**config.mk**
```make
export PLATFORM = asap7
export DESIGN_NAME = mem_access_ctrl_flat
export DESIGN_NICKNAME = d
export VERILOG_FILES = /design/src/rtl/mem_access_ctrl_if.sv /design/src/rtl/mem_access_ctrl.sv /design/src/flat_wrapper.sv
export SDC_FILE = /design/constraint.sdc
export NUM_CORES = 1
export LEC_CHECK = 0
export ABC_AREA = 0
export BUFFER_PORTS_ARGS = -buffer_cell BUFx2_ASAP7_75t_R
export CELL_PAD_IN_SITES_DETAIL_PLACEMENT = 1
export CELL_PAD_IN_SITES_GLOBAL_PLACEMENT = 2
export CORE_UTILIZATION = 31
export CORNER = BC
export CTS_CLUSTER_SIZE = 24
export DETAILED_ROUTE_END_ITERATION = 12
export MAX_ROUTING_LAYER = M5
export PLACE_DENSITY_LB_ADDON = 0.1
export SYNTH_ARGS = -nofsm -noshare
export SYNTH_HDL_FRONTEND = slang
export SYNTH_SLANG_ARGS = --single-unit
```
**constraint.sdc**
```tcl
# times in ps, capacitances in fF
create_clock -name clk -period 210 [get_ports clk]
set_input_delay 10.5 -clock clk [delete_from_list [all_inputs] [get_ports clk]]
set_output_delay 10.5 -clock clk [all_outputs]
set_load 2 [all_outputs]
```
**src/rtl/mem_access_ctrl_if.sv**
```systemverilog
// Request/response and memory-side signals of the data-memory access controller.
// The master side is the requester/memory environment; the slave side is the controller.
interface mem_access_ctrl_if;
  logic        if_req;
  logic [7:0]  if_addr;
  logic        if_ack;
  logic [15:0] if_rdata;
  logic        ls_req;
  logic        ls_we;
  logic [7:0]  ls_addr;
  logic [15:0] ls_wdata;
  logic        ls_ack;
  logic [15:0] ls_rdata;
  logic [7:0]  pc_addr_q;
  logic [7:0]  ls_addr_q;
  logic        addr_sel;
  logic        mem_en;
  logic        mem_we;
  logic [15:0] mem_wdata;
  logic [15:0] mem_rdata;
  logic        busy;

  modport master (
    output if_req, if_addr, ls_req, ls_we, ls_addr, ls_wdata, mem_rdata,
    input  if_ack, if_rdata, ls_ack, ls_rdata, pc_addr_q, ls_addr_q,
           addr_sel, mem_en, mem_we, mem_wdata, busy
  );

  modport slave (
    input  if_req, if_addr, ls_req, ls_we, ls_addr, ls_wdata, mem_rdata,
    output if_ack, if_rdata, ls_ack, ls_rdata, pc_addr_q, ls_addr_q,
           addr_sel, mem_en, mem_we, mem_wdata, busy
  );
endinterface

```
**src/rtl/mem_access_ctrl.sv**
```systemverilog
// Data-memory access controller: arbitrates fetch vs load/store onto a single-port
// memory, owns the address-mux select and the registered mux inputs, issues a
// one-cycle strobe, waits MEM_LAT cycles and returns data with a one-cycle ack.
// Load/store wins unless it has already taken MAX_STREAK grants in a row while
// fetch was waiting.
module mem_access_ctrl #(
  parameter int MEM_LAT    = 1,
  parameter int MAX_STREAK = 3
) (
  input  logic             clk,
  input  logic             rst_n,
  mem_access_ctrl_if.slave bus
);

  typedef enum logic [1:0] {IDLE, ACCESS, WAIT, DONE} state_t;

  localparam logic [2:0] LAT_INIT   = 3'(MEM_LAT);
  localparam logic [3:0] STREAK_MAX = 4'(MAX_STREAK);

  state_t      state_q, state_d;
  logic [3:0]  streak_q, streak_d;
  logic [2:0]  wcnt_q, wcnt_d;
  logic        win_we_q, win_we_d;
  logic        if_ack_q, if_ack_d;
  logic [15:0] if_rdata_q, if_rdata_d;
  logic        ls_ack_q, ls_ack_d;
  logic [15:0] ls_rdata_q, ls_rdata_d;
  logic [7:0]  pc_addr_q, pc_addr_d;
  logic [7:0]  ls_addr_q, ls_addr_d;
  logic        addr_sel_q, addr_sel_d;
  logic        mem_en_q, mem_en_d;
  logic        mem_we_q, mem_we_d;
  logic [15:0] mem_wdata_q, mem_wdata_d;
  logic        busy_q, busy_d;

  logic grant_ls, grant_if, wait_last;

  // Requests are only looked at in IDLE; fetch overrides once the streak is used up.
  assign grant_ls  = (state_q == IDLE) && bus.ls_req &&
                     (!bus.if_req || (streak_q < STREAK_MAX));
  assign grant_if  = (state_q == IDLE) && !grant_ls && bus.if_req;
  assign wait_last = (state_q == WAIT) && (wcnt_q == 3'd1);

  // State register.
  always_ff @(posedge clk) begin
    if (!rst_n) state_q <= IDLE;
    else        state_q <= state_d;
  end

  // Next-state sequencing: one ACCESS cycle, MEM_LAT WAIT cycles, one DONE cycle.
  always_comb begin
    state_d = state_q;
    unique case (state_q)
      IDLE:    if (grant_ls || grant_if) state_d = ACCESS;
      ACCESS:  state_d = WAIT;
      WAIT:    if (wcnt_q == 3'd1) state_d = DONE;
      DONE:    state_d = IDLE;
      default: state_d = IDLE;
    endcase
  end

  // Next values of all registered outputs and bookkeeping. addr_sel_q doubles as
  // the record of which requester owns the current access, since it only moves on a grant.
  always_comb begin
    streak_d    = streak_q;
    wcnt_d      = wcnt_q;
    win_we_d    = win_we_q;
    if_ack_d    = 1'b0;
    ls_ack_d    = 1'b0;
    if_rdata_d  = if_rdata_q;
    ls_rdata_d  = ls_rdata_q;
    pc_addr_d   = pc_addr_q;
    ls_addr_d   = ls_addr_q;
    addr_sel_d  = addr_sel_q;
    mem_en_d    = 1'b0;
    mem_we_d    = 1'b0;
    mem_wdata_d = mem_wdata_q;
    busy_d      = (state_d != IDLE);

    if (grant_ls) begin
      ls_addr_d   = bus.ls_addr;
      addr_sel_d  = 1'b1;
      mem_en_d    = 1'b1;
      mem_we_d    = bus.ls_we;
      mem_wdata_d = bus.ls_wdata;
      win_we_d    = bus.ls_we;
      if (!bus.if_req)                streak_d = '0;
      else if (streak_q < STREAK_MAX) streak_d = streak_q + 4'd1;
    end else if (grant_if) begin
      pc_addr_d  = bus.if_addr;
      addr_sel_d = 1'b0;
      mem_en_d   = 1'b1;
      win_we_d   = 1'b0;
      streak_d   = '0;
    end

    if (state_q == ACCESS) wcnt_d = LAT_INIT;
    if (state_q == WAIT)   wcnt_d = wcnt_q - 3'd1;

    if (wait_last) begin
      if (addr_sel_q) begin
        ls_ack_d = 1'b1;
        if (!win_we_q) ls_rdata_d = bus.mem_rdata;
      end else begin
        if_ack_d   = 1'b1;
        if_rdata_d = bus.mem_rdata;
      end
    end
  end

  // Output and bookkeeping registers; reset abandons any access in flight.
  always_ff @(posedge clk) begin
    if (!rst_n) begin
      streak_q    <= '0;
      wcnt_q      <= '0;
      win_we_q    <= 1'b0;
      if_ack_q    <= 1'b0;
      ls_ack_q    <= 1'b0;
      if_rdata_q  <= '0;
      ls_rdata_q  <= '0;
      pc_addr_q   <= '0;
      ls_addr_q   <= '0;
      addr_sel_q  <= 1'b0;
      mem_en_q    <= 1'b0;
      mem_we_q    <= 1'b0;
      mem_wdata_q <= '0;
      busy_q      <= 1'b0;
    end else begin
      streak_q    <= streak_d;
      wcnt_q      <= wcnt_d;
      win_we_q    <= win_we_d;
      if_ack_q    <= if_ack_d;
      ls_ack_q    <= ls_ack_d;
      if_rdata_q  <= if_rdata_d;
      ls_rdata_q  <= ls_rdata_d;
      pc_addr_q   <= pc_addr_d;
      ls_addr_q   <= ls_addr_d;
      addr_sel_q  <= addr_sel_d;
      mem_en_q    <= mem_en_d;
      mem_we_q    <= mem_we_d;
      mem_wdata_q <= mem_wdata_d;
      busy_q      <= busy_d;
    end
  end

  assign bus.if_ack    = if_ack_q;
  assign bus.if_rdata  = if_rdata_q;
  assign bus.ls_ack    = ls_ack_q;
  assign bus.ls_rdata  = ls_rdata_q;
  assign bus.pc_addr_q = pc_addr_q;
  assign bus.ls_addr_q = ls_addr_q;
  assign bus.addr_sel  = addr_sel_q;
  assign bus.mem_en    = mem_en_q;
  assign bus.mem_we    = mem_we_q;
  assign bus.mem_wdata = mem_wdata_q;
  assign bus.busy      = busy_q;

endmodule

```
**src/flat_wrapper.sv**
```systemverilog
// flat-port wrapper written by rule: the top's interface ports become plain ports
module mem_access_ctrl_flat 
#(
  parameter int MEM_LAT    = 1,
  parameter int MAX_STREAK = 3
)
  (clk, rst_n, bus_if_req, bus_if_addr, bus_ls_req, bus_ls_we, bus_ls_addr, bus_ls_wdata, bus_mem_rdata, bus_if_ack, bus_if_rdata, bus_ls_ack, bus_ls_rdata, bus_pc_addr_q, bus_ls_addr_q, bus_addr_sel, bus_mem_en, bus_mem_we, bus_mem_wdata, bus_busy);
  mem_access_ctrl_if bus_i ();
  input  logic clk;
  input  logic rst_n;
  input wire logic [$bits(bus_i.if_req)-1:0] bus_if_req;
  input wire logic [$bits(bus_i.if_addr)-1:0] bus_if_addr;
  input wire logic [$bits(bus_i.ls_req)-1:0] bus_ls_req;
  input wire logic [$bits(bus_i.ls_we)-1:0] bus_ls_we;
  input wire logic [$bits(bus_i.ls_addr)-1:0] bus_ls_addr;
  input wire logic [$bits(bus_i.ls_wdata)-1:0] bus_ls_wdata;
  input wire logic [$bits(bus_i.mem_rdata)-1:0] bus_mem_rdata;
  output wire logic [$bits(bus_i.if_ack)-1:0] bus_if_ack;
  output wire logic [$bits(bus_i.if_rdata)-1:0] bus_if_rdata;
  output wire logic [$bits(bus_i.ls_ack)-1:0] bus_ls_ack;
  output wire logic [$bits(bus_i.ls_rdata)-1:0] bus_ls_rdata;
  output wire logic [$bits(bus_i.pc_addr_q)-1:0] bus_pc_addr_q;
  output wire logic [$bits(bus_i.ls_addr_q)-1:0] bus_ls_addr_q;
  output wire logic [$bits(bus_i.addr_sel)-1:0] bus_addr_sel;
  output wire logic [$bits(bus_i.mem_en)-1:0] bus_mem_en;
  output wire logic [$bits(bus_i.mem_we)-1:0] bus_mem_we;
  output wire logic [$bits(bus_i.mem_wdata)-1:0] bus_mem_wdata;
  output wire logic [$bits(bus_i.busy)-1:0] bus_busy;
  assign bus_i.if_req = bus_if_req;
  assign bus_i.if_addr = bus_if_addr;
  assign bus_i.ls_req = bus_ls_req;
  assign bus_i.ls_we = bus_ls_we;
  assign bus_i.ls_addr = bus_ls_addr;
  assign bus_i.ls_wdata = bus_ls_wdata;
  assign bus_i.mem_rdata = bus_mem_rdata;
  assign bus_if_ack = bus_i.if_ack;
  assign bus_if_rdata = bus_i.if_rdata;
  assign bus_ls_ack = bus_i.ls_ack;
  assign bus_ls_rdata = bus_i.ls_rdata;
  assign bus_pc_addr_q = bus_i.pc_addr_q;
  assign bus_ls_addr_q = bus_i.ls_addr_q;
  assign bus_addr_sel = bus_i.addr_sel;
  assign bus_mem_en = bus_i.mem_en;
  assign bus_mem_we = bus_i.mem_we;
  assign bus_mem_wdata = bus_i.mem_wdata;
  assign bus_busy = bus_i.busy;
  mem_access_ctrl #(.MEM_LAT(MEM_LAT), .MAX_STREAK(MAX_STREAK)) u_core (.clk(clk), .rst_n(rst_n), .bus(bus_i));
endmodule
```
==> results of run 1 <==
==> worst paths after layout <==
| kind | from | endpoint | depth (start not counted) |
|---|---|---|---|
| setup / recovery | u_core.wcnt_q[1]$_SDFFE_PN0P_ | u_core.bus.ls_rdata[15]$_SDFFE_PN0P_ | 6 |
| hold / removal | bus_ls_req | u_core.streak_q[0]$_SDFFE_PN0P_ | 3 |
| setup reg to reg | u_core.wcnt_q[1]$_SDFFE_PN0P_ | u_core.bus.ls_rdata[15]$_SDFFE_PN0P_ | 6 |
| hold reg to reg | u_core.win_we_q$_SDFFE_PN0P_ | u_core.win_we_q$_SDFFE_PN0P_ | 2 |
==> critical path: stages (launching register included) <==
cell      delay (ps)
DFFHQNx1          47
NAND2x1           14
OR5x1             34
BUFx3             25
NOR2x1            14
BUFx3             22
OA211x2           21
==> placed cells by master, fill, tap and decap left out <==
master	n
OA211x2	67
BUFx4	9
INVx1	81
AND2x2	4
AND3x1	5
BUFx2	201
XOR2x2	1
AO32x1	2
OA21x2	6
NAND3x1	1
INVx5	1
OR3x1	9
NAND2x1	18
AND4x2	1
OR3x4	9
OAI22x1	1
DFFHQNx1	78
AND4x1	1
AND5x1	1
OAI21x1	1
BUFx3	10
OR2x2	24
BUFx4f	4
BUFx6f	2
AO21x1	11
OR5x1	2
NOR2x1	7
==> routing by layer <==
layer  up-vias  global-route usage [%]  wire (um)
M1        1554                       -          -
M2        1954                   15.51        468
M3         192                   13.61        501
M4          72                   3.067         99
M5           0                   3.179         61
M6           0                       -          0
M7           -                       -          0
==> per-stage QoR <==
step	power, mW	instance area (sq um)
global placement	1.025	56.83
CTS	1.392	63.98
detailed placement	1.027	56.83
floorplan	0.9314	46.31
global route	1.427	63.98
finish	1.381	63.98
==> power groups by stage <==
stage | clock, mW | combinational [mW] | sequential, mW
4_1_cts | 0.352 | 0.365 | 0.674
6_report | 0.346 | 0.362 | 0.674
2_1_floorplan | 0 | 0.243 | 0.689
3_5_place_dp | 0 | 0.333 | 0.694
3_3_place_gp | 0 | 0.332 | 0.694
5_1_grt | 0.368 | 0.383 | 0.676
==> registers in the layout, summed over array words and instances, names as in the netlist, 2 cells and up <==
| name | flops |
|---|---|
| u_core.bus.if_rdata | 16 |
| u_core.state_q | 2 |
| u_core.wcnt_q | 3 |
| u_core.bus.ls_rdata | 16 |
| u_core.bus.pc_addr_q | 8 |
| u_core.bus.mem_wdata | 16 |
| u_core.streak_q | 2 |
| u_core.bus.ls_addr_q | 8 |
==> repair_timing <==
action / in CTS / in global routing
setup buffers: 0 / 0
hold buffers: 77 / 0
endpoints found under the hold margin: 60 / 0
endpoints found under the setup margin: 0 / 0
==> final cells by class <==
type                    count  area [sq um]
multi-input cells         171         17.82
flip-flops and latches     78         22.74
inverters                  82         3.645
fillers                  1003         80.37
clock buffers              15         1.531
well taps                  88         2.566
repair buffers            211         15.67
==> kinds of logic (layout without fill, tap and decap cells) <==
logic type      Yosys count  count (layout)  synth area share [%]
compound gates           88              88                 21.35
buf+inv                 107             308                 12.41
flops                    78              78                 49.12
simple gates             82              82                 16.78
xor+xnor                  1               1                0.3463
==> key figures, run 1 <==
Placement
  • Dpl hpwl: 795.5 um
  • Dpl cells: 553
  • I/O Buffers: 122
  • RePlAce Congestion: 0.5671
  • DP Worst Slack: 19.28 ps

Yosys
  • Netlist cell types: 25
  • Post-synth top area cell: DFFHQNx1
  • Post-Synthesis Cells: 356
  • Most common cell in the synthesized netlist: INVx1
  • Mapped cell area: 46.31 sq um
  • Number of synthesized register bits: 78
  • Mean Syn Cell Area: 0.1301 sq um
  • Main synth FF type: DFFHQNx1
  • Ys Warns: 1
  • Most frequent cells after synthesis: INVx1 (81), DFFHQNx1 (78), OA211x2 (67)
  • Synth top area share: 49.12%
  • Sequential-to-total area share from yosys stat: 49.12%
  • Top post-synthesis cells by area: DFFHQNx1 (49%), OA211x2 (17%), INVx1 (7.7%)
  • Synth Net Count: 409
  • Async S/R FF share, synth: 0%

STA
  • Final hold vios: 0
  • Final WS setup: 23.33 ps
  • Tcrit/Tclk final: 88.89%
  • Setup violators final: 0
  • Slew headroom: 72.57%
  • F_max: 5357 MHz
  • Worst hold slack: 3.783 ps
  • RSZ-0062 raised after global routing: no
  • Worst-margin pin slew: 87.76 ps
  • Min Tclk post-route: 186.7 ps
  • Fin. max-slew vios: 0
  • Setup TNS Final: 0 ps
  • Worst Clk Skew: 2.229 ps

Power
  • Flop pwr share: 48.8%
  • NetSw: 0.3797 mW
  • Combinational power share: 26.2%
  • Clock power share: 25.0%
  • Sw Share: 27.50%
  • P_leak: 41.29 nW
  • P_int: 1.001 mW
  • Maximum vdd drop: 3.915 mV
  • PD cells: 21590 mW/mm^2

CTS
  • Max Root-Sink Buffers: 2
  • Htree depth: 3
  • CTS Sinks: 78
  • CTS root buf: BUFx4
  • Clock-pin slew on the worst setup and hold paths: 17 ps
  • Worst skew pair latency: 46 ps
  • Post-CTS Resized: 0
  • CTS tree: built
  • CTS Buf Count: 9

Drt
  • Residual DRC count: 0
  • DR vias: 3772
  • ANT nets after route: 0
  • Vias per cell: 5.848
  • Starting DRT DRC Count: 63
  • Routed wire length: 1131 um
  • Drt first pass iters: 2
  • DR WL/cell: 1.753 um

Die
  • Die height: 14.22 um
  • Site Rows: 44
  • I/O Pins: 123
  • Die width: 14.22 um
  • Starting Density: 32.08%
  • Core Box Area: 144.3 sq um
  • Full die area: 202.2 sq um

Setup path
  • Startpoint Class: flop
  • CP endpoint kind: flop
  • R2R setup slack: 23 ps
  • Crit path required time: 249 ps
  • Critical path class: reg -> reg
  • Worst Path Arrival: 226 ps
  • CP Max Fanout: 18

Finish
  • N_diodes: 0
  • Core Util, Final: 44.32%
  • Non-filler instance count after layout: 645
  • Nets: 606
  • Syn-to-layout area delta: 38.16%
  • Share of layout cells above drive strength 1: 60.86%

Worst hold path
  • Hold Path Class: in -> reg

GRT
  • Gr usage total: 9.367%
  • Pin count of the biggest net entering global routing: 35
  • First-pass GRT wire length: 1830 um
  • Number of global-route vias before repair: 3895
  • Global route overflow: 0

Job
  • Max cap viols: 0

Status
  • Status: complete, no violations
(Power assumes the default switching activity.)
==> run 2, diff against run 1 <==
--- a/config.mk
+++ b/config.mk
@@ -6,6 +6,7 @@
 export NUM_CORES = 1
 export LEC_CHECK = 0
 export ABC_AREA = 0
+export ABC_CLOCK_PERIOD_IN_PS = 210
 export BUFFER_PORTS_ARGS = -buffer_cell BUFx2_ASAP7_75t_R
 export CELL_PAD_IN_SITES_DETAIL_PLACEMENT = 1
 export CELL_PAD_IN_SITES_GLOBAL_PLACEMENT = 2
@@ -13,6 +14,7 @@
 export CORNER = BC
 export CTS_CLUSTER_SIZE = 24
 export DETAILED_ROUTE_END_ITERATION = 12
+export HOLD_SLACK_MARGIN = 6.0
 export MAX_ROUTING_LAYER = M5
 export PLACE_DENSITY_LB_ADDON = 0.1
 export SYNTH_ARGS = -nofsm -noshare
==> run 2 against run 1 <==
Hold slack improved by 4.4 ps. Via count rose by 1.5%. Flip-flop and latch count did not move. Fmax barely moved. Setup slack improved by 0.077 ps. First-iteration DRC count did not move. Critical endpoint is now u_core.bus.ls_rdata[11]$_SDFFE_PN0P_. Largest cell class unchanged. Largest power group unchanged.
==> key figures, run 2 (synthesis gave the netlist of run 1 again) <==
STA
  • Worst-margin pin slew: 87.82 ps (was 87.76 ps)
  • Min Tclk post-route: 186.6 ps (was 186.7 ps)
  • F_max: 5359 MHz (was 5357 MHz)
  • Final hold vios: 0 (unchanged)
  • Fin. max-slew vios: 0 (unchanged)
  • Slew headroom: 72.55% (was 72.57%)
  • Worst Clk Skew: 2.228 ps (was 2.229 ps)
  • Tcrit/Tclk final: 88.85% (was 88.89%)
  • Setup TNS Final: 0 ps (unchanged)
  • RSZ-0062 raised after global routing: no (unchanged)
  • Setup violators final: 0 (unchanged)
  • Worst hold slack: 8.154 ps (was 3.783 ps)

Drt
  • M4 WL: 103 um (was 99 um)
  • Residual DRC count: 0 (unchanged)
  • Wire length on M3: 517 um (was 501 um)
  • Vias per cell: 5.784 (was 5.848)
  • DR vias: 3829 (was 3772)
  • Starting DRT DRC Count: 63 (unchanged)
  • ANT nets after route: 0 (unchanged)
  • Drt first pass iters: 4 (was 2)
  • Wire length on M2: 464 um (was 468 um)
  • Routed wire length: 1149 um (was 1131 um)
  • DR WL/cell: 1.736 um (was 1.753 um)

GRT
  • Gr usage total: 9.513% (was 9.367%)
  • Number of global-route vias before repair: 3972 (was 3895)
  • First-pass GRT wire length: 1857 um (was 1830 um)
  • Pin count of the biggest net entering global routing: 35 (unchanged)
  • Global route overflow: 0 (unchanged)

Setup path
  • Worst Path Arrival: 225 ps (was 226 ps)
  • CP endpoint kind: flop (unchanged)
  • Worst r2r src: u_core.wcnt_q[1]$_SDFFE_PN0P_ (unchanged)
  • R2R setup slack: 23 ps (about the same)
  • Critical path class: reg -> reg (unchanged)
  • CP Max Fanout: 18 (unchanged)
  • Crit path required time: 249 ps (about the same)
  • CP Launch Point: u_core.wcnt_q[1]$_SDFFE_PN0P_ (unchanged)
  • Startpoint Class: flop (unchanged)

CTS
  • CTS root buf: BUFx4 (unchanged)
  • Setup bufs post-CTS: 0 (unchanged)
  • CTS tree: built (unchanged)
  • Max Root-Sink Buffers: 2 (unchanged)
  • Worst skew pair latency: 46 ps (about the same)
  • CTS Buf Count: 9 (unchanged)
  • Clock-pin slew on the worst setup and hold paths: 18 ps (was 17 ps)
  • CTS Sinks: 78 (unchanged)
  • Htree depth: 3 (unchanged)

Finish
  • Most frequent cells in the layout: BUFx2 (218), INVx1 (81), DFFHQNx1 (78), OA211x2 (67), OR2x2 (24) (was BUFx2 (201), INVx1 (81), DFFHQNx1 (78), OA211x2 (67), OR2x2 (24))
  • N_diodes: 0 (unchanged)
  • Syn-to-layout area delta: 40.84% (was 38.16%)
  • Most common cell after layout, fill and taps aside: BUFx2 (unchanged)
  • Core Util, Final: 45.18% (was 44.32%)
  • Share of layout cells above drive strength 1: 62.02% (was 60.86%)
  • Nets: 623 (was 606)

Die
  • Die width: 14.22 um (unchanged)
  • Die height: 14.22 um (unchanged)
  • Site Rows: 44 (unchanged)
  • I/O Pins: 123 (unchanged)
  • Full die area: 202.2 sq um (unchanged)
  • Core Box Area: 144.3 sq um (unchanged)
  • Starting Density: 32.08% (unchanged)

Worst hold path
  • Hold Path Class: in -> reg (unchanged)
  • Hold_sp: bus_mem_rdata[11] (was bus_ls_req)

Power
  • Clock power share: 24.8% (was 25.0%)
  • Flop pwr share: 48.5% (was 48.8%)
  • Maximum vdd drop: 4.036 mV (was 3.915 mV)
  • PD cells: 21310 mW/mm^2 (was 21590 mW/mm^2)
  • Combinational power share: 26.7% (was 26.2%)
  • NetSw: 0.3812 mW (was 0.3797 mW)
  • P_leak: 42.17 nW (was 41.29 nW)
  • P_int: 1.009 mW (was 1.001 mW)
  • Sw Share: 27.43% (was 27.50%)

Placement
  • I/O Buffers: 122 (unchanged)
  • RePlAce Congestion: 0.5671 (unchanged)
  • Dpl hpwl: 795.5 um (unchanged)

Job
  • Max cap viols: 0 (unchanged)

Status
  • Status: complete, no violations (unchanged)
-- run 2: cell count changes in the layout (fill, tap and decap cells not counted) --
cell   change
BUFx2     +17
-- run 2: layout make-up --
| cell class | count | area [sq um] |
|---|---|---|
| Inverter | 82 | 3.645 |
| Fill cell | 1025 | 79.13 |
| Tap cell | 88 | 2.566 |
| Sequential cell | 78 | 22.74 |
| Timing Repair Buffer | 228 | 16.91 |
| Clock buffer | 15 | 1.531 |
| Multi-Input combinational cell | 171 | 17.82 |
-- run 2: metrics by stage --
stage	cell area (sq um)	setup slack, ps	power, mW	instances
after CTS	64.85	22.93	1.399	657
after global routing	65.22	16.50	1.437	662
after global placement	56.83	22.18	1.025	553
after detailed placement	56.83	19.28	1.027	553
after floorplan	46.31	27.54	0.9314	356
final	65.22	23.41	1.390	662
-- run 2: power groups by stage --
stage | Combinational [mW] | Sequential (mW) | Clock, mW
finish | 0.372 | 0.674 | 0.345
global route | 0.394 | 0.676 | 0.368
CTS | 0.373 | 0.674 | 0.352
detailed placement | 0.333 | 0.694 | 0
global placement | 0.332 | 0.694 | 0
floorplan | 0.243 | 0.689 | 0
-- run 2: timing repair --
item,CTS,global route
hold buffers,89,5
resized for setup,0,0
endpoints found under the hold margin,68,5
-- run 2: metal layers --
layer / share of wire (%) / track usage (%) / vias up
M1: - / - / 1588
M2: 40 / 15.55 / 1973
M3: 45 / 14.01 / 196
M4: 9.0 / 3.067 / 72
M5: 5.6 / 3.263 / 0
M6: 0 / - / 0
M7: 0 / - / -
-- run 2: final timing paths --
check,depth (start not counted),end
worst max-delay path,6,u_core.bus.ls_rdata[11]$_SDFFE_PN0P_
worst min-delay path,4,u_core.bus.if_rdata[11]$_SDFFE_PN0P_
worst max register to register,6,u_core.bus.ls_rdata[11]$_SDFFE_PN0P_
worst min register to register,2,u_core.win_we_q$_SDFFE_PN0P_
-- run 2: worst max-delay path, cell delays in order, from the launching register on --
cell and delay [ps]:
DFFHQNx1 47, NAND2x1 13, OR5x1 34, BUFx3 25, NOR2x1 14, BUFx3 21, OA211x2 21
==> run 3, diff against run 2 <==
--- a/config.mk
+++ b/config.mk
@@ -17,6 +17,7 @@
 export HOLD_SLACK_MARGIN = 6.0
 export MAX_ROUTING_LAYER = M5
 export PLACE_DENSITY_LB_ADDON = 0.1
+export SETUP_SLACK_MARGIN = 40.0
 export SYNTH_ARGS = -nofsm -noshare
 export SYNTH_HDL_FRONTEND = slang
 export SYNTH_SLANG_ARGS = --single-unit
==> run 3 against run 2 <==
Via count increased by 0.31%. Sequential power is essentially flat. Routed wire length increased by 5.0%. Final cell count up 3.2%. Clock power about the same. Count of clock-buffer cells in the layout shrank 1. Critical path depth fell by 1. First-iteration DRC count increased by 49%. Register-to-register slack better by 11 ps. Global-route usage increased by 0.068 points. Flip-flop and latch count is the same. Fmax grew 6.4%.
==> key figures, run 3 (synthesis gave the netlist of run 1 again) <==
STA
  • Final hold vios: 0 (unchanged)
  • Slew headroom: 80.39% (was 72.55%)
  • Fin. max-slew vios: 0 (unchanged)
  • Worst hold slack: 8.728 ps (was 8.154 ps)
  • Setup violators final: 0 (unchanged)
  • Setup TNS Final: 0 ps (unchanged)
  • RSZ-0062 raised after global routing: yes (was no)
  • Final WS setup: 34.67 ps (was 23.41 ps)
  • Min Tclk post-route: 175.3 ps (was 186.6 ps)
  • Worst-margin pin slew: 62.76 ps (was 87.82 ps)
  • F_max: 5703 MHz (was 5359 MHz)
  • Worst Clk Skew: 2.014 ps (was 2.228 ps)
  • Tcrit/Tclk final: 83.49% (was 88.85%)

Placement
  • DP Worst Slack: 22.93 ps (was 19.28 ps)
  • Dpl cells: 551 (was 553)
  • Dpl hpwl: 794.7 um (was 795.5 um)
  • I/O Buffers: 122 (unchanged)
  • RePlAce Congestion: 0.5772 (was 0.5671)
  • Dpl cell area: 56.80 sq um (was 56.83 sq um)

GRT
  • M4 Usage GRT: 3.007% (was 3.067%)
  • Global route overflow: 0 (unchanged)
  • Most Used Layer, Global Route: M2 (unchanged)
  • Number of global-route vias before repair: 3877 (was 3972)
  • M2 Track Usage GR: 15.53% (was 15.55%)
  • First-pass GRT wire length: 1847 um (was 1857 um)
  • Pin count of the biggest net entering global routing: 34 (was 35)
  • GRT M3 Usage: 14.25% (was 14.01%)
  • Gr usage total: 9.582% (was 9.513%)

Finish
  • Most common cell after layout, fill and taps aside: BUFx2 (unchanged)
  • Non-filler instance count after layout: 683 (was 662)
  • FF/Latch Area: 22.79 sq um (was 22.74 sq um)
  • Syn-to-layout area delta: 45.94% (was 40.84%)
  • Core Util, Final: 46.82% (was 45.18%)
  • FILL cells: 1041 (was 1025)
  • Share of layout cells above drive strength 1: 64.20% (was 62.02%)
  • Design Area, Final: 67.58 sq um (was 65.22 sq um)
  • Multi-input logic area: 17.98 sq um (was 17.82 sq um)
  • N_diodes: 0 (unchanged)
  • Most frequent cells in the layout: BUFx2 (225), INVx1 (80), DFFHQNx1 (75), OA211x2 (67), OR2x2 (24) (was BUFx2 (218), INVx1 (81), DFFHQNx1 (78), OA211x2 (67), OR2x2 (24))
  • Nets: 645 (was 623)

Setup path
  • CP Max Fanout: 10 (was 18)
  • CP endpoint kind: flop (unchanged)
  • Critical path class: reg -> reg (unchanged)
  • Startpoint Class: flop (unchanged)
  • Worst r2r src: u_core.state_q[0]$_SDFF_PN0_ (was u_core.wcnt_q[1]$_SDFFE_PN0P_)
  • Slowest cell on crit path: DFFHQNx2 (was DFFHQNx1)
  • Worst path buffer plus inverter count: 2 (unchanged)
  • Cell Chain, Critical Path: INVx5 > OR5x1 > BUFx6f > OR3x4 > OA211x2 (was NAND2x1 > OR5x1 > BUFx3 > NOR2x1 > BUFx3 > OA211x2)
  • Crit path required time: 256 ps (was 249 ps)
  • R2R setup slack: 35 ps (was 23 ps)
  • Critical Path Max Stage Delay: 52 ps (was 47 ps)
  • Crit path max-delay family: simple AND/OR/NAND/NOR gates (unchanged)
  • Reg2Reg Capture Point: u_core.bus.ls_rdata[6]$_SDFFE_PN0P_ (was u_core.bus.ls_rdata[11]$_SDFFE_PN0P_)
  • Worst Path Arrival: 221 ps (was 225 ps)
  • Worst R2R Path Depth: 5 (was 6)

Die
  • I/O Pins: 123 (unchanged)
  • Core Box Area: 144.3 sq um (unchanged)
  • Full die area: 202.2 sq um (unchanged)
  • Die width: 14.22 um (unchanged)
  • Die height: 14.22 um (unchanged)
  • Starting Density: 32.08% (unchanged)
  • Site Rows: 44 (unchanged)

Power
  • P_leak: 45.15 nW (was 42.17 nW)
  • PD cells: 21030 mW/mm^2 (was 21310 mW/mm^2)
  • Final Power: 1.421 mW (was 1.390 mW)
  • Maximum vdd drop: 4.727 mV (was 4.036 mV)

Worst hold path
  • WHS Endpoint: u_core.bus.if_rdata[8]$_SDFFE_PN0P_ (was u_core.bus.if_rdata[11]$_SDFFE_PN0P_)
  • WHS Path Cells: 4 (unchanged)
  • Hold Path Class: in -> reg (unchanged)
  • Hold_sp: bus_mem_rdata[8] (was bus_mem_rdata[11])

CTS
  • CTS tree: built (unchanged)
  • Clock-pin slew on the worst setup and hold paths: 17 ps (was 18 ps)
  • Max Root-Sink Buffers: 2 (unchanged)
  • CTS Buf Count: 9 (unchanged)
  • CTS root buf: BUFx4 (unchanged)
  • CTS Sinks: 78 (unchanged)
  • Worst skew pair latency: 47 ps (was 46 ps)
  • Htree depth: 3 (unchanged)

Drt
  • Residual DRC count: 0 (unchanged)
  • Routed wire length: 1207 um (was 1149 um)
  • ANT nets after route: 0 (unchanged)
  • Starting DRT DRC Count: 94 (was 63)
  • DR WL/cell: 1.767 um (was 1.736 um)
  • Vias per cell: 5.624 (was 5.784)
  • Drt first pass iters: 3 (was 4)
  • DR vias: 3841 (was 3829)

Status
  • Status: complete, no violations (unchanged)

Job
  • Max cap viols: 0 (unchanged)
==> run 3: cell types whose count changed in the layout (fill, tap and decap cells not counted), sizes merged <==
cell and delta:
NOR2 +1, BUF +20
==> run 3: cell type report <==
cell class | count | share of cell area, %
sequential | 78 | 33.72
timing repair buffer | 249 | 28.20
multi-input combinational | 172 | 26.60
inverter | 82 | 5.458
tap | 88 | 3.797
clock buffer | 14 | 2.222
==> run 3: worst max-delay path by stage <==
stage                                       start                                   end  slack (ps)  cells after the start
global placement     u_core.state_q[0]$_SDFF_PN0_  u_core.bus.mem_wdata[4]$_SDFFE_PN0P_          23                      6
CTS                 u_core.wcnt_q[2]$_SDFFE_PN0P_   u_core.bus.ls_rdata[6]$_SDFFE_PN0P_          32                      5
floorplan           u_core.wcnt_q[1]$_SDFFE_PN0P_  u_core.bus.ls_rdata[15]$_SDFFE_PN0P_          34                      6
detailed placement   u_core.state_q[0]$_SDFF_PN0_  u_core.bus.ls_addr_q[6]$_SDFFE_PN0P_          23                      6
global route         u_core.state_q[0]$_SDFF_PN0_  u_core.bus.ls_rdata[10]$_SDFFE_PN0P_          31                      6
finish               u_core.state_q[0]$_SDFF_PN0_   u_core.bus.ls_rdata[6]$_SDFFE_PN0P_          35                      5
==> run 3: metal layers <==
metal,vias to the layer above,wire [um]
M6,0,0
M1,1632,-
M5,0,64
M7,-,0
M4,71,100
M2,1947,485
M3,191,556
==> run 3: what timing repair did <==
item                                   CTS  global route
cloned                                   1             3
endpoints found under the hold margin   74             6
setup buffers                            5             6
gates resized for setup                  6            13
setup endpoints to repair               47            55
hold buffers                            97             6
pin swaps                                0             5
==> run 3: where the power goes <==
group	internal [mW]	switching, mW
logic	0.224	0.176
registers	0.646	0.0271
clock network	0.159	0.188
total	1.03	0.392
==> run 3: worst reg2reg max path, stage delays in order, from the launching register on <==
cell and delay, ps:
DFFHQNx2 52, INVx5 8, OR5x1 34, BUFx6f 19, OR3x4 35, OA211x2 26
